[src/rtl/safe_pkg.sv]
`default_nettype none
// ============================================================================
// Module      : safe_pkg
// Description : Shared types, default widths and helpers for safe_keypad_ctrl.
// Revision    : 1.0 - initial release
// ============================================================================
package safe_pkg;

    typedef enum logic [1:0] {
        ENTRY   = 2'd0,
        OPEN    = 2'd1,
        LOCKOUT = 2'd2
    } state_t;

    localparam int C_NUM_DIGITS = 4;
    localparam int C_DIGIT_W    = 4;
    localparam int C_MAX_TRIES  = 3;
    localparam int C_CODE_W     = C_NUM_DIGITS * C_DIGIT_W;
    localparam int C_CNT_W      = $clog2(C_NUM_DIGITS + 2);
    localparam int C_TRIES_W    = $clog2(C_MAX_TRIES + 1);

    // Digit count saturates at lim so overflow stays visible until enter/clear.
    function automatic logic [7:0] sat_inc(input logic [7:0] cnt, input logic [7:0] lim);
        return (cnt >= lim) ? cnt : cnt + 8'd1;
    endfunction

endpackage
`default_nettype wire

[src/rtl/safe_timer.sv]
`default_nettype none
// ============================================================================
// Module      : safe_timer
// Description : Loadable down-counter; o_done is high while the count is zero.
// Revision    : 1.0 - initial release
// ============================================================================
module safe_timer #(
    parameter int WIDTH = 10
) (
    input  logic             clk,
    input  logic             rst,
    input  logic             i_load,
    input  logic [WIDTH-1:0] i_load_val,
    output logic             o_done
);

    logic [WIDTH-1:0] r_count;

    always_ff @(posedge clk) begin
        if (rst) begin
            r_count <= '0;
        end else if (i_load) begin
            r_count <= i_load_val;
        end else if (r_count != '0) begin
            r_count <= r_count - WIDTH'(1);
        end
    end

    assign o_done = (r_count == '0);

endmodule
`default_nettype wire

[src/rtl/safe_keypad_ctrl.sv]
`default_nettype none
// ============================================================================
// Module      : safe_keypad_ctrl
// Description : Keypad code entry, unlock window and failed-attempt lockout.
//               Optional macro SAFE_CODE_CHANGE_EN allows re-coding while open.
// Revision    : 1.0 - initial release
// ============================================================================
module safe_keypad_ctrl
    import safe_pkg::*;
#(
    parameter int                                   NUM_DIGITS     = C_NUM_DIGITS,
    parameter int                                   DIGIT_W        = C_DIGIT_W,
    parameter logic [NUM_DIGITS*DIGIT_W-1:0]        DEFAULT_CODE   = 16'h2580,
    parameter int                                   MAX_TRIES      = C_MAX_TRIES,
    parameter int                                   LOCKOUT_CYCLES = 1000,
    parameter int                                   UNLOCK_CYCLES  = 500
) (
    input  logic                                clk,
    input  logic                                rst,
    input  logic                                digit_valid,
    input  logic [DIGIT_W-1:0]                  digit,
    input  logic                                enter,
    input  logic                                clear,
    input  logic                                lock_req,
    output logic                                unlocked,
    output logic                                locked,
    output logic                                alarm,
    output logic                                fail_pulse,
    output logic [$clog2(MAX_TRIES+1)-1:0]      tries_left,
    output logic [$clog2(NUM_DIGITS+2)-1:0]     digit_cnt
);

    localparam int CODE_W  = NUM_DIGITS * DIGIT_W;
    localparam int CNT_W   = $clog2(NUM_DIGITS + 2);
    localparam int TRIES_W = $clog2(MAX_TRIES + 1);
    localparam int TMR_MAX = (LOCKOUT_CYCLES > UNLOCK_CYCLES) ? LOCKOUT_CYCLES : UNLOCK_CYCLES;
    localparam int TMR_W   = $clog2(TMR_MAX);

    localparam logic [CNT_W-1:0]   C_FULL       = CNT_W'(NUM_DIGITS);
    localparam logic [TRIES_W-1:0] C_TRIES_INIT = TRIES_W'(MAX_TRIES);
    localparam logic [TMR_W-1:0]   C_OPEN_LOAD  = TMR_W'(UNLOCK_CYCLES - 1);
    localparam logic [TMR_W-1:0]   C_LOCK_LOAD  = TMR_W'(LOCKOUT_CYCLES - 1);

    state_t               r_state, w_state_nxt;
    logic [CODE_W-1:0]    r_entry, w_entry_nxt, w_entry_shift, w_code;
    logic [CNT_W-1:0]     r_cnt, w_cnt_nxt, w_cnt_inc;
    logic [TRIES_W-1:0]   r_tries, w_tries_nxt;
    logic                 r_fail, w_fail_nxt;
    logic                 w_load, w_tmr_done, w_match;
    logic [TMR_W-1:0]     w_load_val;

    assign w_entry_shift = (r_entry << DIGIT_W) | CODE_W'(digit);
    assign w_cnt_inc     = CNT_W'(sat_inc(8'(r_cnt), 8'(NUM_DIGITS + 1)));
    // Full-width compare only: no per-digit information reaches any output.
    assign w_match       = (r_cnt == C_FULL) && (r_entry == w_code);

`ifdef SAFE_CODE_CHANGE_EN
    logic              w_code_we;
    logic [CODE_W-1:0] r_code;

    always_ff @(posedge clk) begin
        if (rst) begin
            r_code <= DEFAULT_CODE;
        end else if (w_code_we) begin
            r_code <= r_entry;
        end
    end

    assign w_code = r_code;
`else
    assign w_code = DEFAULT_CODE;
`endif

    always_comb begin
        w_state_nxt = r_state;
        w_entry_nxt = r_entry;
        w_cnt_nxt   = r_cnt;
        w_tries_nxt = r_tries;
        w_fail_nxt  = 1'b0;
        w_load      = 1'b0;
        w_load_val  = '0;
`ifdef SAFE_CODE_CHANGE_EN
        w_code_we   = 1'b0;
`endif
        case (r_state)
            ENTRY: begin
                if (clear) begin
                    w_entry_nxt = '0;
                    w_cnt_nxt   = '0;
                end else if (enter) begin
                    w_entry_nxt = '0;
                    w_cnt_nxt   = '0;
                    if (w_match) begin
                        w_state_nxt = OPEN;
                        w_tries_nxt = C_TRIES_INIT;
                        w_load      = 1'b1;
                        w_load_val  = C_OPEN_LOAD;
                    end else begin
                        w_fail_nxt  = 1'b1;
                        w_tries_nxt = r_tries - TRIES_W'(1);
                        if (r_tries == TRIES_W'(1)) begin
                            w_state_nxt = LOCKOUT;
                            w_load      = 1'b1;
                            w_load_val  = C_LOCK_LOAD;
                        end
                    end
                end else if (digit_valid) begin
                    w_entry_nxt = w_entry_shift;
                    w_cnt_nxt   = w_cnt_inc;
                end
            end
            OPEN: begin
                if (lock_req) begin
                    w_state_nxt = ENTRY;
                    w_entry_nxt = '0;
                    w_cnt_nxt   = '0;
                end else begin
`ifdef SAFE_CODE_CHANGE_EN
                    if (clear) begin
                        w_entry_nxt = '0;
                        w_cnt_nxt   = '0;
                    end else if (enter) begin
                        w_entry_nxt = '0;
                        w_cnt_nxt   = '0;
                        if (r_cnt == C_FULL) begin
                            w_code_we  = 1'b1;
                            w_load     = 1'b1;
                            w_load_val = C_OPEN_LOAD;
                        end
                    end else if (digit_valid) begin
                        w_entry_nxt = w_entry_shift;
                        w_cnt_nxt   = w_cnt_inc;
                    end
`endif
                    // A code-change restart outranks expiry in the same cycle.
                    if (w_tmr_done && !w_load) begin
                        w_state_nxt = ENTRY;
                        w_entry_nxt = '0;
                        w_cnt_nxt   = '0;
                    end
                end
            end
            LOCKOUT: begin
                if (w_tmr_done) begin
                    w_state_nxt = ENTRY;
                    w_tries_nxt = C_TRIES_INIT;
                end
            end
            default: begin
                w_state_nxt = ENTRY;
            end
        endcase
    end

    always_ff @(posedge clk) begin
        if (rst) begin
            r_state <= ENTRY;
            r_entry <= '0;
            r_cnt   <= '0;
            r_tries <= C_TRIES_INIT;
            r_fail  <= 1'b0;
        end else begin
            r_state <= w_state_nxt;
            r_entry <= w_entry_nxt;
            r_cnt   <= w_cnt_nxt;
            r_tries <= w_tries_nxt;
            r_fail  <= w_fail_nxt;
        end
    end

    safe_timer #(
        .WIDTH (TMR_W)
    ) u_timer (
        .clk        (clk),
        .rst        (rst),
        .i_load     (w_load),
        .i_load_val (w_load_val),
        .o_done     (w_tmr_done)
    );

    assign unlocked   = (r_state == OPEN);
    assign locked     = (r_state != OPEN);
    assign alarm      = (r_state == LOCKOUT);
    assign fail_pulse = r_fail;
    assign tries_left = r_tries;
    assign digit_cnt  = r_cnt;

endmodule
`default_nettype wire

[config.mk]
export PLATFORM = asap7
export DESIGN_NAME = safe_keypad_ctrl
export DESIGN_NICKNAME = d
export VERILOG_FILES = /design/src/rtl/safe_pkg.sv /design/src/rtl/safe_timer.sv /design/src/rtl/safe_keypad_ctrl.sv
export SDC_FILE = /design/constraint.sdc
export NUM_CORES = 1
export LEC_CHECK = 0
export BUFFER_PORTS_ARGS = -buffer_cell BUFx2_ASAP7_75t_R
export CORE_MARGIN = 2
export CORE_UTILIZATION = 28
export CORNER = BC
export CTS_CLUSTER_DIAMETER = 10
export DETAILED_ROUTE_END_ITERATION = 16
export PLACE_DENSITY_LB_ADDON = 0.08
export SLEW_MARGIN = 20
export SYNTH_ARGS = -nofsm -noshare
export SYNTH_HDL_FRONTEND = slang
export SYNTH_SLANG_ARGS = --single-unit
[constraint.sdc]
# times in ps, capacitances in fF
create_clock -name clk -period 440 [get_ports clk]
set_clock_uncertainty 10 [all_clocks]
set_input_delay 22 -clock clk [delete_from_list [all_inputs] [get_ports clk]]
set_output_delay 22 -clock clk [all_outputs]
set_load 2 [all_outputs]
# After elaboration in Yosys (flattened, before gate mapping)
# Cells that the tools add are included.
totals:
  wordCells: 76
  register_bits: 34
  input_bits: 10
  out_inout_bits: 9
classes:
  order_cmp: 1
  addsub: 3
  bitwise: 3
  n_mux: 38
  n_reduce_logical: 12
  n_eq_ne: 13
ops:
  columns: ["operator", "n"]
  rows:
  - ["$mux 16", 5]
  - ["$mux 10", 7]
  - ["$pmux 16 s2", 1]
  - ["$mux 2", 10]
  - ["$mux 3", 6]
  - ["$eq 16x14->1 const B", 1]
  - ["$or 16x4->16", 1]
  - ["$logic_not 10->1", 1]
  - ["$reduce_bool 10->1", 1]
  - ["$sub 10x1->10 const B", 1]
  - ["$ne 4x4->1 const B", 2]
  - ["$reduce_and 4->1", 2]
  - ["$mux 1", 6]
  - ["$pmux 2 s3", 1]
  - ["$pmux 3 s2", 1]
  - ["$reduce_and 3->1", 2]
  - ["$reduce_bool 2->1", 3]
  - ["$eq 2x1->1 const B", 2]
  - ["$ne 2x1->1 const B", 2]
  - ["$ne 2x2->1 const B", 2]
  - ["$pmux 2 s2", 1]
  - ["$reduce_or 4->1", 1]
  - ["$add 3x1->3 const B", 1]
  - ["$eq 3x3->1 const B", 1]
  - ["other kinds (8)", 9]

# Logic depth before layout (Yosys ltp)
# Gate-level depths: netlist of run 1.
logic_depth:
  word_depth: 7
  depth_mapped: 7
  ltp_nobuf: 5

# Cells and area by module
# Synthesis of run 1 repeated with hierarchy kept, for this count alone.
hier_totals:
  cells_unflattened: 209
  area_unflattened_um2: 26.871
by_module_without_submodules:
  columns: ["mod", "seq_area_each_um2", "area_each_um2", "instances", "cells_each"]
  rows:
  - ["safe_keypad_ctrl", 6.998, 18.152, 1, 147]
  - ["safe_timer", 2.916, 8.719, 1, 62]

# Worst setup path before layout of run 1
# No wires, ideal clock.
synth_timing:
  path_type: "reg-to-reg"
  start: "reg u_timer.r_count[3]"
  end: "reg r_entry[14]"
  arrival_ps: 188.4
  n_path_buf: 2
  synth_period_minus_slack_ps: 213.4
  setup_time_ps: 15.1
  stages_incl_launch_ff: 8
  required_time_ps: 414.9
  path_slack_ps: 226.6
  path_cell_list: "DFFHQNx1 -> AND5x2 -> AND3x1 -> OA211x2 -> BUFx6f -> BUFx6f -> AND3x1 -> OA21x2"
synth_between:
  elab_chain_cells: 3
synth_rtl:
  columns: ["item", "line_no", "source"]
  rows:
  - ["start: declaration", "safe_timer.sv:17", "logic [WIDTH-1:0] r_count;"]
  - ["start signal: assignment", "safe_timer.sv:23", "r_count <= i_load_val;"]
  - ["start signal: assignment", "safe_timer.sv:25", "r_count <= r_count - WIDTH'(1);"]
  - ["$logic_not 10->1", "safe_timer.sv:29", "assign o_done = (r_count == '0);"]
  - ["$ne 3x2->1 (no source line)", null, null]
  - ["$reduce_and 3->1 (no source line)", null, null]
  - ["end signal: assignment", "safe_keypad_ctrl.sv:164", "r_entry <= w_entry_nxt;"]
  - ["end: declaration", "safe_keypad_ctrl.sv:45", "logic [CODE_W-1:0] r_entry, w_entry_nxt, w_entry_shift, w_code;"]
# Every way passes these cells.
# A chain may end at the register's enable or synchronous reset.

# Worst setup path after layout of run 1
layout_timing:
  start: "reg u_timer.r_count[1]"
  end: "reg r_cnt[0] (netlist: digit_cnt[0])"
layout_between:
  elab_chain_cells: 3
layout_rtl:
  columns: ["item", "line_no", "source"]
  rows:
  - ["$logic_not 10->1", "safe_timer.sv:29", null]
  - ["$ne 3x2->1 (no source line)", null, null]
  - ["$reduce_and 4->1 (no source line)", null, null]
  - ["end signal: assignment", "safe_keypad_ctrl.sv:165", "r_cnt <= w_cnt_nxt;"]
  - ["end: declaration", "safe_keypad_ctrl.sv:46", "logic [CNT_W-1:0] r_cnt, w_cnt_nxt, w_cnt_inc;"]
# Every way passes these cells.

==> results of run 1 <==
stage by stage:
| step | utilization | instance area (um2) |
|---|---|---|
| after detailed placement | 0.311 | 28.1 |
| after floorplan | - | 25.9 |
| final | 0.326 | 29.4 |
| after global routing | 0.326 | 29.4 |
| after global placement | 0.311 | 28.1 |
| after CTS | 0.326 | 29.4 |
registers in the layout, indices dropped and copies added (netlist names):
| signal | cells |
|---|---|
| r_entry | 16 |
| u_timer.r_count | 10 |
| digit_cnt | 3 |
| r_state | 2 |
| tries_left | 2 |
| fail_pulse | 1 |
logic make-up after synthesis:
family	count (synthesis)	synth area share
AO/OA/AOI/OAI	44	0.182
XOR/XNOR	5	0.0309
buffers and inverters	40	0.0989
AND/OR/NAND/NOR	84	0.306
flip-flops	34	0.382
synthesized netlist by cell type (all sizes together), types with 2 or more instances:
library cell   n  area [um2]
AND5           3       0.525
OR4            3       0.306
AND2           6       0.525
BUF            9        1.21
NAND2          9       0.787
XOR2           2       0.321
OR3            5       0.437
AOI21         10        1.17
DFFHQN        34        9.91
AO32           2       0.233
OR2            3       0.262
AO21           3       0.262
INV           31        1.36
XNOR2          3       0.481
AND4           7       0.714
NOR2          20        1.75
AND3          25        2.19
NAND3          2       0.321
OA211          4       0.467
OA21          24        2.45
layout by cell type (no fill, tap or decap), types with 6 or more instances in the layout:
master	n
AND2x2	6
AND3x1	25
AND4x1	7
AOI21x1	10
BUFx2	29
DFFHQNx1	34
INVx1	31
NAND2x1	9
NOR2x1	20
OA21x2	24
layer usage:
layer | share of wire | track usage | vias up | wire, um
M7 | 0 | 0 | - | 0
M6 | 0 | 0 | 0 | 0
M5 | 0.012 | 0.00865 | 0 | 6
M4 | 0.062 | 0.0132 | 13 | 30
M3 | 0.42 | 0.0574 | 49 | 203
M2 | 0.50 | 0.0807 | 915 | 239
M1 | - | - | 741 | -
final timing paths:
kind	slack, ps	depth (start not counted)	from	endpoint
setup reg to reg	175	5	u_timer.r_count[1]	digit_cnt[0]
hold / removal	5	3	rst	u_timer.r_count[7]
hold reg to reg	44	2	r_entry[7]	r_entry[7]
setup / recovery	175	5	u_timer.r_count[1]	digit_cnt[0]
final cells by class:
| class | count | area share |
|---|---|---|
| inverter | 31 | 0.0461 |
| sequential | 34 | 0.337 |
| multi-input combinational | 133 | 0.457 |
| timing repair buffer | 24 | 0.0595 |
| clock buffer | 7 | 0.0282 |
| tap | 70 | 0.0694 |
| clock inverter | 1 | 0.00248 |
report_power, final:
group          leakage (nW)  total, mW  internal [mW]  switching (mW)
clock                 0.723     0.0898         0.0472          0.0426
combinational          11.9      0.128         0.0726          0.0558
sequential             5.50      0.154          0.139          0.0146
total                  18.2      0.372          0.259           0.113
critical path, stage by stage, from the launching register on:
cell	delay (ps)
DFFHQNx1	51
AND5x2	38
AND3x1	24
OA211x2	63
AND3x1	36
OA211x2	20
==> metrics.md, run 1 <==
| Metric | Value |
|---|---|
| Status | finished clean |
| Detailed Routing Iterations Pass 1 | 2 |
| Net Count, Synth | 217 |
| Ys async rst share | 0 |
| Final hold vios | 0 |
| Area Growth Syn to Fin | 13.4% |
| CP Capture Type | register |
| Slew HR | 0.597 |
| Pwr dens | 12,600 nW/um2 |
| IO Count | 19 |
| CP Max Fanout | 36 |
| Number of global-route vias before repair | 1,562 |
| Final setup margin | 175 ps |
| Max-slew violation count | 0 |
| Sequential Area | 9.91 um2 |
| All-Layer GR Usage | 0.0327 |
| Final net count | 239 |
| Crit path kind | register to register |
| Die W | 13.6 um |
| Syn Inst Count | 207 |
| # fillers | 449 |
| Area of the multi-input gates | 13.5 um2 |
| CTS tree | done |
| Worst vdd ir | 2.10 mV |
| Die height | 13.6 um |
| Placed Cells | 286 |
| Largest net degree at the start of global routing | 37 |
| Share of cells above drive strength 1 | 0.330 |
| Residual DRC count | 0 |
| Worst hold slack | 5.41 ps |
| PortBufs | 18 |
| #FFs+latches synth | 34 |
| Pre-CTS setup slack | 180 ps |
| Clock latency on the worst-skew pair | 39 ps |
| Total power after layout | 372 uW |
| Hold crit path type | input port to register |
| CP Launch Type | register |
| Number of antenna diodes | 0 |
| Full die area | 186 um2 |
| Post-Syn Area per Cell | 0.125 um2 |
| Core area | 90.3 um2 |
| Gpl congestion | 0.516 |
| Worst-Margin Slew | 129 ps |
| Clock Pin Slew Worst Setup and Hold Paths | 25 ps |
| Period utilization | 0.602 |
| Yosys warns | 1 |
| Via Count | 1,718 |
| DP HPWL | 334 um |
| Per-cell routed wire length | 1.60 um |
| Fmax | 3770 MHz |
| Most used DFF post-synth | DFFHQNx1 |
| Sum Neg Setup Slack | 0 ps |
| Post-CTS Resized | 0 |
| Worst endpoint required time | 461 ps |
| Post-CTS Setup Inserts | 0 |
| CTS Hold Bufs | 6 |
| Post-Syn Area | 25.9 um2 |
| H-tree depth | 2 |
| Fin cells | 300 |
| Max clock buf depth | 2 |
| Sequential fraction of the synthesis area | 0.382 |
| Final setup viols | 0 |
| Grt ovf | 0 |
| Max-cap viol count | 0 |
| First-pass GRT wire length | 764 um |
| Leakage power | 18.2 nW |
| Inserted Clock Buffers | 5 |
| Root Driver | BUFx2 |
| Clk sinks | 34 |
| Final min period | 265 ps |
| Vias per cell | 5.73 |
| Post-DRT Antenna Nets | 0 |
| Post-Route WL | 481 um |
| RSZ-0062 raised after global routing | no |
| Detailed router's first-iteration violation count | 32 |
| Starting Density | 0.287 |
| Core Rows | 35 |
| Unique masters post-synth | 25 |
| Data arrival time of the worst path | 286 ps |
No activity file was read; power rests on OpenSTA's default activity.
==> run 2, diff against run 1 <==
==> constraint.sdc (replaced) <==
# times in ps, capacitances in fF
create_clock -name clk -period 230 [get_ports clk]
set_clock_uncertainty 10 [all_clocks]
set_input_delay 11.5 -clock clk [delete_from_list [all_inputs] [get_ports clk]]
set_output_delay 11.5 -clock clk [all_outputs]
set_load 2 [all_outputs]
==> run 2 against run 1 <==
Compared with the run above: utilization increased by 1.3 points; combinational power increased by 110%; highest routed layer unchanged; cell count is 5.0% higher; fmax up 25%; sequential share of layout area decreased by 1.3 points; design area increased by 4.1%; sequential cell count did not move; worst setup slack got worse by 160 ps; critical path depth up 1; count of clock-buffer cells in the layout is 1 higher; via count rose by 4.0%.
==> metrics.md, run 2 (same netlist as run 1, synthesis figures left out) <==
| Metric | Value |
|---|---|
| Status | finished clean |
| Per-cell routed wire length | 1.58 um (-1.2%) |
| CP Launch Type | register |
| Full die area | 186 um2 (unchanged) |
| Area Growth Syn to Fin | 18.1% |
| Reg-to-Reg End | r_entry[1] |
| CP max-delay cell | DFFHQNx1 |
| Vias per cell | 5.67 (-0.99%) |
| Min-Delay Path Depth | 5 (+2) |
| Final hold vios | 0 (unchanged) |
| Clock Pin Slew Worst Setup and Hold Paths | 26 ps (about the same) |
| IO Count | 19 (unchanged) |
| Slew HR | 0.817 (+0.220) |
| Gpl congestion | 0.524 (+1.5%) |
| Reg2reg path depth | 6 (+1) |
| First-pass GRT wire length | 816 um (+6.8%) |
| Worst vdd ir | 5.15 mV (+140%) |
| Root Driver | BUFx2 |
| Hold crit path type | input port to register |
| RSZ-0062 raised after global routing | no |
| Number of antenna diodes | 0 (unchanged) |
| Pwr dens | 23,200 nW/um2 (+84%) |
| Via Count | 1,786 (+4.0%) |
| Number of global-route vias before repair | 1,651 (+5.7%) |
| Final min period | 212 ps (-52.6 ps) |
| Crit-path max cell delay | 50 ps (-13 ps) |
| Biggest register | r_entry |
| Fmax | 4710 MHz (+25%) |
| Data arrival time of the worst path | 234 ps (-53 ps) |
| Share of cells above drive strength 1 | 0.371 (+0.0410) |
| PortBufs | 18 (unchanged) |
| CP Capture Type | register |
| H-tree depth | 2 (unchanged) |
| Commonest cells after routing, fill and taps aside | BUFx2, DFFHQNx1, INVx1, AND3x1, OA21x2 |
| Leading cell type in the layout, fill and taps excluded | BUFx2 |
| Starting Density | 0.287 (unchanged) |
| Reg2reg start | u_timer.r_count[3] |
| Clock latency on the worst-skew pair | 39 ps (about the same) |
| # fillers | 451 (+0.45%) |
| Max-slew violation count | 0 (unchanged) |
| Critical-path cell list | AND5x2 > AND3x1 > OA211x2 > BUFx6f > AND3x1 > OA21x2 |
| Post-DRT Antenna Nets | 0 (unchanged) |
| Period utilization | 0.923 (+0.321) |
| Grt ovf | 0 (unchanged) |
| Post-CTS Setup Inserts | 0 (unchanged) |
| Clk sinks | 34 (unchanged) |
| Worst hold slack | 3.75 ps (-1.65 ps) |
| Crit path kind | register to register |
| Residual DRC count | 0 (unchanged) |
| Post-Route WL | 499 um (+3.7%) |
| Final net count | 254 (+6.3%) |
| CTS tree | done |
| Min-delay src | enter |
| Worst hold endpoint | fail_pulse |
| CP Max Fanout | 18 (-50%) |
| Detailed router's first-iteration violation count | 32 (unchanged) |
| Detailed Routing Iterations Pass 1 | 3 (+1) |
| DP HPWL | 361 um (+8.0%) |
| Leakage power | 19.5 nW (+7.3%) |
| Max clock buf depth | 2 (unchanged) |
| Post-CTS Resized | 0 (unchanged) |
| Largest net degree at the start of global routing | 20 (-46%) |
| Die W | 13.6 um (unchanged) |
| R2R setup slack | 18 ps (-157 ps) |
| Max-cap viol count | 0 (unchanged) |
| Core Rows | 35 (unchanged) |
| Worst endpoint required time | 251 ps (-210 ps) |
| All-Layer GR Usage | 0.0346 (+0.00188) |
| Cell mode on critical path | AND3x1 |
| Final setup viols | 0 (unchanged) |
| Sum Neg Setup Slack | 0 ps (unchanged) |
| Inserted Clock Buffers | 5 (unchanged) |
| Core area | 90.3 um2 (unchanged) |
| Worst-Margin Slew | 58.6 ps (-70.4 ps) |
| Number of flip-flops under the largest register name | 16 (unchanged) |
| Die height | 13.6 um (unchanged) |
==> run 2: critical path, delay by kind of cell (launching register included) <==
kind / cells / cell delay (ps)
simple gates: 3 / 75
flops: 1 / 50
compound gates: 2 / 43
buf+inv: 1 / 20
==> run 2: layout make-up <==
cell class / count / area, um2 / area share
clock buffer: 8 / 0.787 / 0.0257
inverter: 31 / 1.36 / 0.0443
multi-input combinational: 133 / 13.5 / 0.439
tap: 70 / 2.04 / 0.0666
timing repair buffer: 39 / 3.08 / 0.100
sequential: 34 / 9.91 / 0.324
==> run 2: layer usage <==
layer  track usage  wire length (um)
M7               0                 0
M6               0                 0
M5         0.00954                 8
M4          0.0149                29
M3          0.0562               209
M2          0.0894               252
==> run 2: power by group <==
part | total (mW) | internal (mW) | switching (mW)
Clock | 0.153 | 0.0744 | 0.0785
Sequential | 0.293 | 0.266 | 0.0266
Combinational | 0.266 | 0.153 | 0.114
==> run 2: timing repair <==
item | 4_1_cts | 5_1_grt
hold buffers | 13 | 0
hold endpoints to repair | 14 | 0
endpoints found under the setup margin | 0 | 0
==> run 2: worst max-delay path by stage <==
stage               cells past startpoint          end          startpoint
finish                                  6   r_entry[1]  u_timer.r_count[3]
global route                            6  r_entry[12]  u_timer.r_count[3]
CTS                                     6   r_entry[2]  u_timer.r_count[3]
detailed placement                      6   r_entry[2]  u_timer.r_count[3]
global placement                        6   r_entry[0]  u_timer.r_count[3]
floorplan                               7  r_entry[14]  u_timer.r_count[3]
==> run 2: stage by stage <==
step	instances	setup slack (ps)	power, mW	util	instance area [um2]
floorplan	207	16.6	0.531	-	25.9
global placement	294	19.4	0.566	0.320	28.9
detailed placement	294	17.8	0.564	0.320	28.9
CTS	315	19.0	0.715	0.339	30.6
global route	315	11.7	0.737	0.339	30.6
finish	315	17.7	0.712	0.339	30.6
==> run 3, diff against run 2 <==
==> constraint.sdc (replaced) <==
# times in ps, capacitances in fF
create_clock -name clk -period 230 [get_ports clk]
set_clock_uncertainty 10 [all_clocks]
set_input_delay 69 -clock clk [delete_from_list [all_inputs] [get_ports clk]]
set_output_delay 69 -clock clk [all_outputs]
set_load 2 [all_outputs]
==> run 3 against run 2 <==
Compared with the run above: design area is 1.5% lower; critical path depth down 2; combinational power increased by 4%; register-to-register slack improved by 5 ps; sequential cell count unchanged; power down 2.9%; highest routed layer unchanged; die area is the same; largest power group unchanged.
==> metrics.md, run 3 (same netlist as run 1, synthesis figures left out) <==
| Metric | Value |
|---|---|
| Status | finished clean |
| Final net count | 248 (-2.4%) |
| DP HPWL | 370 um (+2.5%) |
| Pwr dens | 22,900 nW/um2 (-1.4%) |
| Detailed Routing Iterations Pass 1 | 3 (unchanged) |
| Share of cells above drive strength 1 | 0.356 (-0.0158) |
| Commonest cells after routing, fill and taps aside | DFFHQNx1, INVx1, AND3x1, OA21x2, BUFx2 |
| CTS Hold Bufs | 0 (-13) |
| Design area | 30.2 um2 (-1.5%) |
| Full die area | 186 um2 (unchanged) |
| Detailed router's first-iteration violation count | 52 (+63%) |
| Worst hold slack | 39.3 ps (+35.5 ps) |
| Largest delay share family, worst path | flip-flops |
| Post-Route WL | 515 um (+3.2%) |
| Period utilization | 0.941 (+0.0184) |
| Max clock buf depth | 2 (unchanged) |
| Per-cell routed wire length | 1.67 um (+5.2%) |
| Die height | 13.6 um (unchanged) |
| Number of global-route vias before repair | 1,633 (-1.1%) |
| Highest metal used | M5 |
| PortBufs | 18 (unchanged) |
| Cell mode on critical path | INVx1 |
| Crit-path max cell delay | 45 ps (-5 ps) |
| Post-CTS Setup Inserts | 1 (+1) |
| M3 Wirelength | 220 um (+5.3%) |
| Final hold vios | 0 (unchanged) |
| Slew HR | 0.842 (+0.0255) |
| Post-DRT Antenna Nets | 0 (unchanged) |
| Core Rows | 35 (unchanged) |
| CP Capture Type | primary output |
| Max-cap viol count | 0 (unchanged) |
| Inserted Clock Buffers | 5 (unchanged) |
| M4 routed WL | 29 um (unchanged) |
| Fmax | 4620 MHz (-2.0%) |
| Clock Pin Slew Worst Setup and Hold Paths | 31 ps (+5 ps) |
| Residual DRC count | 0 (unchanged) |
| Core area | 90.3 um2 (unchanged) |
| Post-placement cell area | 29.4 um2 (+1.7%) |
| Number of flip-flops under the largest register name | 16 (unchanged) |
| Leading cell type in the layout, fill and taps excluded | DFFHQNx1 |
| Biggest register | r_entry |
| Worst vdd ir | 4.54 mV (-12%) |
| Clk sinks | 34 (unchanged) |
| Hold crit path type | input port to register |
| Starting Density | 0.287 (unchanged) |
| Sum Neg Setup Slack | 0 ps (unchanged) |
| Util after Layout | 0.334 (-0.00500) |
| Root Driver | BUFx2 |
| Max-slew violation count | 0 (unchanged) |
| Crit path kind | register to primary output |
| CP Max Fanout | 3 (-15) |
| Data arrival time of the worst path | 138 ps (-96 ps) |
| CP bufs+invs | 3 (+2) |
| Grt ovf | 0 (unchanged) |
| Post-CTS Resized | 0 (unchanged) |
| Via Count | 1,712 (-4.1%) |
| Clock latency on the worst-skew pair | 41 ps (+3 ps) |
| IO Count | 19 (unchanged) |
| Worst-Margin Slew | 50.5 ps (-8.16 ps) |
| CP max-delay cell | DFFHQNx1 |
| M2 wire length | 257 um (+2.0%) |
| Number of antenna diodes | 0 (unchanged) |
| Leakage power | 19.6 nW (+0.31%) |
| H-tree depth | 2 (unchanged) |
| Die W | 13.6 um (unchanged) |
| RSZ-0062 raised after global routing | no |
| Vias per cell | 5.54 (-2.3%) |
| Final min period | 217 ps (+4.24 ps) |
| Final setup viols | 0 (unchanged) |
| Largest net degree at the start of global routing | 26 (+30%) |
| CTS tree | done |
| First-pass GRT wire length | 802 um (-1.7%) |
| All-Layer GR Usage | 0.0343 (-0.000270) |
| CP Launch Type | register |
| Gpl congestion | 0.523 (about the same) |
| Area Growth Syn to Fin | 16.4% |
| Critical-path cell list | INVx1 > NAND2x1 > INVx1 > BUFx2 |
| Worst endpoint required time | 151 ps (-100 ps) |
==> run 3: cell count changes in the layout (fill, tap and decap cells not counted), sizes merged <==
cell,previous run,this run
BUF,47,38
INV,31,34
==> run 3: cell type report <==
| class | count | area (um2) |
|---|---|---|
| Sequential cell | 34 | 9.91 |
| Clock buffer | 5 | 0.365 |
| Inverter | 31 | 1.36 |
| Fill cell | 466 | 60.1 |
| Multi-Input combinational cell | 133 | 13.5 |
| Timing Repair Buffer | 33 | 2.80 |
| Clock inverter | 3 | 0.248 |
| Tap cell | 70 | 2.04 |
==> run 3: path summary, 6_finish.rpt <==
path | start | end | slack, ps | depth (start not counted)
setup / recovery | r_state[0] | unlocked | 13 | 4
hold / removal | digit[0] | r_entry[0] | 39 | 3
setup reg to reg | u_timer.r_count[2] | r_entry[8] | 23 | 6
hold reg to reg | r_entry[12] | r_entry[12] | 44 | 2
==> run 3: worst min-delay path: cells and delay by family <==
family / cells / cell delay (ps)
compound gates: 1 / 15
simple gates: 1 / 9
buf+inv: 1 / 10
==> run 3: power by group <==
group	switching (mW)	leakage [nW]	internal, mW
registers	0.0222	5.50	0.266
logic	0.120	13.6	0.157
clock network	0.0884	0.397	0.0382
total	0.230	19.6	0.461
==> run 3: through the flow <==
step           power (mW)  setup slack, ps  std cells
2_1_floorplan       0.531             16.6        207
3_3_place_gp        0.577             10.8        299
3_5_place_dp        0.576             9.05        299
4_1_cts             0.698            0.442        308
5_1_grt             0.719             4.75        309
6_report            0.691             13.5        309
==> run 3: layer usage <==
layer,up-vias,GRT usage
M4,10,0.0134
M5,0,0.00865
M6,0,0
M3,35,0.0603
M1,759,-
M7,-,0
M2,908,0.0852
